**config.mk**
```make
export PLATFORM = ihp-sg13g2
export DESIGN_NAME = jlsemi_util_sync_deglitch_multi
export DESIGN_NICKNAME = d
export VERILOG_FILES = /design/src/rtl/jlsemi_util_sync_deglitch_multi_pkg.sv /design/src/rtl/jlsemi_util_deglitch_ch.sv /design/src/rtl/jlsemi_util_sync_deglitch_multi.sv
export SDC_FILE = /design/constraint.sdc
export NUM_CORES = 1
export LEC_CHECK = 0
export BUFFER_PORTS_ARGS = -buffer_cell sg13g2_buf_2
export CAP_MARGIN = 10
export CELL_PAD_IN_SITES_DETAIL_PLACEMENT = 1
export CELL_PAD_IN_SITES_GLOBAL_PLACEMENT = 2
export CORE_UTILIZATION = 35
export CTS_CLUSTER_SIZE = 7
export DETAILED_ROUTE_END_ITERATION = 6
export GPL_TIMING_DRIVEN = 0
export PLACE_DENSITY_LB_ADDON = 0.1
export SLEW_MARGIN = 0
export SYNTH_ARGS = -nofsm -noshare
export SYNTH_HDL_FRONTEND = slang
export SYNTH_SLANG_ARGS = --single-unit
```
**constraint.sdc**
```tcl
create_clock -name clk -period 1.1 [get_ports clk]
set_input_delay 0.22 -clock clk [delete_from_list [all_inputs] [get_ports clk]]
set_output_delay 0.22 -clock clk [all_outputs]
set_load 0.01 [all_outputs]
```
**src/rtl/jlsemi_util_sync_deglitch_multi_pkg.sv**
```systemverilog
// Shared defaults and helpers for the multi-channel synchronise + deglitch block.
package jlsemi_util_sync_deglitch_multi_pkg;

    localparam int unsigned DEF_WIDTH     = 4;
    localparam int unsigned DEF_SYNC_STEP = 2;
    localparam int unsigned DEF_CNT_W     = 4;

    // Effective filter length: bypass or a zero length both collapse to a single sample.
    function automatic logic [31:0] eff_len(input logic en, input logic [31:0] len);
        if (!en || (len == 32'd0)) begin
            eff_len = 32'd1;
        end else begin
            eff_len = len;
        end
    endfunction

    // Registered edge-pulse helpers: new value versus current value of a level.
    function automatic logic rise_of(input logic nxt, input logic cur);
        rise_of = nxt & ~cur;
    endfunction

    function automatic logic fall_of(input logic nxt, input logic cur);
        fall_of = ~nxt & cur;
    endfunction

endpackage

```
**src/rtl/jlsemi_util_deglitch_ch.sv**
```systemverilog
// Single-channel deglitch filter: stability counter, filtered level and edge pulses.
// dout only follows the synchronised sample after it has differed for leff_i
// consecutive cycles; any agreeing sample restarts the count.
module jlsemi_util_deglitch_ch
    import jlsemi_util_sync_deglitch_multi_pkg::*;
#(
    parameter int unsigned CNT_W   = 4,
    parameter logic        RST_BIT = 1'b0
) (
    input  logic             clk,
    input  logic             rst,
    input  logic             s_i,
    input  logic [CNT_W-1:0] leff_i,
    output logic             dout_o,
    output logic             rise_o,
    output logic             fall_o
);

    logic [CNT_W-1:0] cnt_q;
    logic [CNT_W-1:0] cnt_d;
    logic             dout_q;
    logic             dout_d;
    logic             rise_q;
    logic             rise_d;
    logic             fall_q;
    logic             fall_d;
    logic [CNT_W:0]   cnt_inc_s;

    // One extra bit so cnt+1 never wraps before the >= compare against the length.
    assign cnt_inc_s = {1'b0, cnt_q} + {{CNT_W{1'b0}}, 1'b1};

    // Next-state: count differing samples, commit when the run reaches the length.
    always_comb begin
        cnt_d  = cnt_q;
        dout_d = dout_q;
        if (s_i != dout_q) begin
            if (cnt_inc_s >= {1'b0, leff_i}) begin
                dout_d = s_i;
                cnt_d  = {CNT_W{1'b0}};
            end else begin
                cnt_d  = cnt_inc_s[CNT_W-1:0];
            end
        end else begin
            cnt_d = {CNT_W{1'b0}};
        end
        rise_d = rise_of(dout_d, dout_q);
        fall_d = fall_of(dout_d, dout_q);
    end

    // State and output registers with synchronous reset.
    always_ff @(posedge clk) begin
        if (rst) begin
            cnt_q  <= {CNT_W{1'b0}};
            dout_q <= RST_BIT;
            rise_q <= 1'b0;
            fall_q <= 1'b0;
        end else begin
            cnt_q  <= cnt_d;
            dout_q <= dout_d;
            rise_q <= rise_d;
            fall_q <= fall_d;
        end
    end

    assign dout_o = dout_q;
    assign rise_o = rise_q;
    assign fall_o = fall_q;

endmodule

```
**src/rtl/jlsemi_util_sync_deglitch_multi.sv**
```systemverilog
// Multi-channel input conditioner: per-channel synchroniser chain followed by a
// programmable deglitch filter with registered rise/fall pulses.
// The synchroniser flops live here (not in the channel) so timing constraints
// can target them as one array.
module jlsemi_util_sync_deglitch_multi
    import jlsemi_util_sync_deglitch_multi_pkg::*;
#(
    parameter int unsigned          WIDTH     = DEF_WIDTH,
    parameter int unsigned          SYNC_STEP = DEF_SYNC_STEP,
    parameter int unsigned          CNT_W     = DEF_CNT_W,
    parameter logic [WIDTH-1:0]     RST_VAL   = {WIDTH{1'b0}}
) (
    input  logic             clk,
    input  logic             rst,
    input  logic [WIDTH-1:0] din,
    input  logic             filt_en,
    input  logic [CNT_W-1:0] filt_len,
    output logic [WIDTH-1:0] dout,
    output logic [WIDTH-1:0] rise_pls,
    output logic [WIDTH-1:0] fall_pls
);

    logic [WIDTH-1:0] sync_q [SYNC_STEP];
    logic [WIDTH-1:0] sync_s;
    logic [CNT_W-1:0] leff_s;
    logic [31:0]      leff_full_s;

    // Synchroniser chain: plain flop-to-flop, no logic between stages.
    always_ff @(posedge clk) begin
        if (rst) begin
            for (int k = 0; k < int'(SYNC_STEP); k++) begin
                sync_q[k] <= RST_VAL;
            end
        end else begin
            sync_q[0] <= din;
            for (int k = 1; k < int'(SYNC_STEP); k++) begin
                sync_q[k] <= sync_q[k-1];
            end
        end
    end

    assign sync_s      = sync_q[SYNC_STEP-1];
    assign leff_full_s = eff_len(filt_en, 32'(filt_len));
    assign leff_s      = leff_full_s[CNT_W-1:0];

    genvar i;
    generate
        for (i = 0; i < int'(WIDTH); i++) begin : g_ch
            jlsemi_util_deglitch_ch #(
                .CNT_W   (CNT_W),
                .RST_BIT (RST_VAL[i])
            ) u_ch (
                .clk    (clk),
                .rst    (rst),
                .s_i    (sync_s[i]),
                .leff_i (leff_s),
                .dout_o (dout[i]),
                .rise_o (rise_pls[i]),
                .fall_o (fall_pls[i])
            );
        end
    endgenerate

endmodule

```
==> summary.md <==
| Metric | Value |
|---|---|
| Final Net Count | `360` |
| Final worst-path setup slack | `-110 ps` |
| CP max stage delay | `150 ps` |
| DRC | `0` |
| Worst Skew | `6.96 ps` |
| Via Count | `1835` |
| Slowest CP cell | `a221oi_1` |
| Final hold violation count | `0` |
| Vias in the first global route | `1906` |
| Area growth, synth to finish | `35.1%` |
| Synth warnings | `1` |
| Yosys reg bits | `36` |
| Min Hold Slack | `138 ps` |
| Unrepaired setup endpoints after global routing | `true` |
| Fin crit share | `110%` |
| Slew headroom | `91.2%` |
| Pins over their fanout limit | `0` |
| Reg2Reg Depth | `8` |
| Vias per cell | `5.18` |
| Min-Delay Path Class | `in -> reg` |
| Sw Share | `17.0%` |
| Mean Syn Cell Area | `16.1 µm²` |
| Critical path, cell by cell | `buf_2 > buf_8 > buf_8 > or2_1 > nand3b_1 > buf_4 > nand3_1 > buf_1 > a221oi_1 > buf_2 > mux2_1` |
| Max-slew violation count | `0` |
| F_max | `0.826 GHz` |
| Hold path start | `din[1]` |
| Synth top area share | `48.3%` |
| Initial core utilization | `36.5%` |
| Worst VDD drop | `5.65 mV` |
| CTS clk-pin slew, worst paths | `40 ps` |
| Reg power frac | `66.5%` |
| CP Capture Point | `g_ch[1].u_ch.dout_o` |
| DRT iter0 DRCs | `98` |
| Clock power share | `25.4%` |
| Core Region | `0.0100 mm²` |
| Largest net degree at the start of global routing | `9` |
| Gr usage total | `5.28%` |
| Synth cell count leaders | `36 x dfrbpq_1, 27 x nor2b_1, 18 x nand2b_1` |
| Synth area leaders | `dfrbpq_1 48%, nor2b_1 6.7%, nand2b_1 4.5%, a221oi_1 4.0%, o21ai_1 3.7%` |
| Setup TNS Final | `-542 ps` |
| Status | `complete, but fails checks` |
| CP top delay family | `buffers and inverters` |
| Root Driver | `buf_4` |
| Area leader, netlist | `dfrbpq_1` |
| Clock latency on the worst-skew pair | `230 ps` |
| Congestion Overflow GR | `0` |
| Number of buffers and inverters on the critical path | `6` |
| CTS Buf Count | `9` |
| Design Area, Final | `0.00493 mm²` |
| Diodes inserted | `0` |
| Mapped Cells | `227` |
| GP Congestion | `0.464` |
| Non-Filler Instances | `354` |
| WL final | `7280 µm` |
| Critical R2R Capture | `g_ch[1].u_ch.dout_o` |
| Routed WL per cell | `20.6 µm` |
| Die width | `137 µm` |
| Clk buf depth | `2` |
| Sequential area share after synthesis | `48.3%` |
| Yosys cell types | `28` |
| # setup viols final | `12` |
| Crit start category | `input pin` |
| R2R setup slack | `-90 ps` |
| Ports | `23` |
| Worst EP required | `1220 ps` |
| Count leader, synth | `dfrbpq_1` |
| Share of cells above drive strength 1 | `24.0%` |
| Hold-fix buffer count after cts | `0` |
| PwrDens | `551 mW/mm²` |
| Critical path depth in cells | `11` |
| 1st-pass router iterations | `4` |
| Placed Instance Area | `0.00419 mm²` |
| Logic pwr share | `8.1%` |
| Critical Setup Path Class | `in -> reg` |
| Launching point of the worst reg2reg path | `g_ch[1].u_ch.cnt_q[0]` |
| Setup crit start | `filt_len[3]` |
| CP Max Fanout | `8` |
| Die area | `0.0188 mm²` |
| Synth Cell Area | `0.00365 mm²` |
| First-pass GRT wire length | `11400 µm` |
| Cell row count | `26` |
| Post-route ant nets | `0` |
| Die height | `137 µm` |
| Tapcells | `0` |
| Number of buffers inserted by port buffering | `20` |
| Post-DP HPWL | `4720 µm` |
| Slew @ Worst Pin | `222 ps` |
| Initial antenna violation count | `0` |
| NetSw | `0.000463 W` |
| Internal power | `0.00225 W` |
| Setup crit end kind | `flip-flop` |
| Max-cap violations | `0` |
| Worst EP arrival | `1330 ps` |
| Most used DFF post-synth | `dfrbpq_1` |
| CTS Sinks | `36` |
| Placed Cells incl. Taps | `288` |
| Minimum clock period | `1210 ps` |
| CTS tree | `done` |
| Failing checks | `negative setup slack` |
| Max H-tree Level | `3` |
| LEAKAGE | `304 nW` |
==> state kept, by name (all words and copies together) (netlist names) <==
signal / flops
g_ch.u_ch.dout_o: 4
g_ch.u_ch.rise_o: 4
g_ch.u_ch.cnt_q: 16
g_ch.u_ch.fall_o: 4
sync_q: 8
==> power by group through the flow <==
stage          clock [W]  sequential, W  combinational (W)
3_3_place_gp           0        0.00183           0.000169
3_5_place_dp           0        0.00183           0.000174
2_1_floorplan          0        0.00182           0.000125
6_report        0.000689        0.00180           0.000221
5_1_grt         0.000787        0.00180           0.000243
4_1_cts         0.000713        0.00180           0.000192
==> per-layer routing <==
metal | GRT usage, % | wire length (µm) | share of wire [%] | vias to the layer above
Metal1 | - | - | - | 1000
Metal2 | 13.8 | 4160 | 57 | 797
Metal3 | 8.06 | 2970 | 41 | 38
Metal4 | 0 | 150 | 2.1 | 0
Metal5 | 0 | 0 | 0 | -
==> stage by stage <==
stage	worst slack [ps]	total power, W	util, %
after CTS	-100	0.00271	46.2
after global routing	-151	0.00283	49.3
after global placement	-463	0.00199	41.5
after floorplan	-88.0	0.00195	-
after detailed placement	-598	0.00200	41.9
final	-110	0.00271	49.3
==> cells in the final DEF (no fill, tap or decap), types with 6 or more instances in the layout <==
cell       n
o21ai_1   15
buf_1     59
buf_2     28
a221oi_1  10
buf_4     15
and2_1     9
dfrbpq_1  22
inv_1     13
nor2b_1   25
a21oi_1    7
xor2_1     6
dfrbpq_2  14
tiehi     36
nand2b_1  17
nor3_1     7
and3_1     7
==> layout make-up <==
type / count / area, µm²
inverter: 10 / 56.2
clock inverter: 4 / 21.8
clock buffer: 12 / 152
tie: 36 / 261
timing repair buffer: 77 / 686
fill: 736 / 5070
multi-input combinational: 160 / 1740
buffer: 19 / 225
sequential: 36 / 1790
==> cells by family (layout without fill, tap and decap cells) <==
| group | count (synthesis) | in the layout | share of synthesized area, % |
|---|---|---|---|
| AND/OR/NAND/NOR | 102 | 102 | 26.3 |
| AO/OA/AOI/OAI | 43 | 43 | 12.7 |
| flip-flops | 36 | 36 | 48.3 |
| buffers and inverters | 30 | 122 | 6.07 |
| XOR/XNOR | 11 | 11 | 4.38 |
| multiplexers | 4 | 4 | 1.99 |
| other | 1 | 36 | 0.199 |
==> worst register-to-register path, stage delays in order, from the launching register on <==
cell and delay, ps:
dfrbpq_2 220, buf_1 80, nor2b_1 70, o21ai_1 80, nand3_1 100, buf_1 90
a221oi_1 150, buf_2 130, mux2_1 160
==> timing repair <==
action,4_1_cts,5_1_grt
resized for setup,23,21
setup endpoints to repair,26,27
pin swaps,16,28
setup buffers,25,26
==> worst min-delay path by stage <==
stage                         to  slack, ps  depth (start not counted)
finish              sync_q[0][1]        140                          2
global route        sync_q[0][2]        110                          2
CTS                 sync_q[0][1]        130                          2
detailed placement  sync_q[0][5]        250                          1
global placement    sync_q[0][6]        250                          1
floorplan           sync_q[0][4]        250                          1
Note: power is estimated with default switching activity, not from simulation.
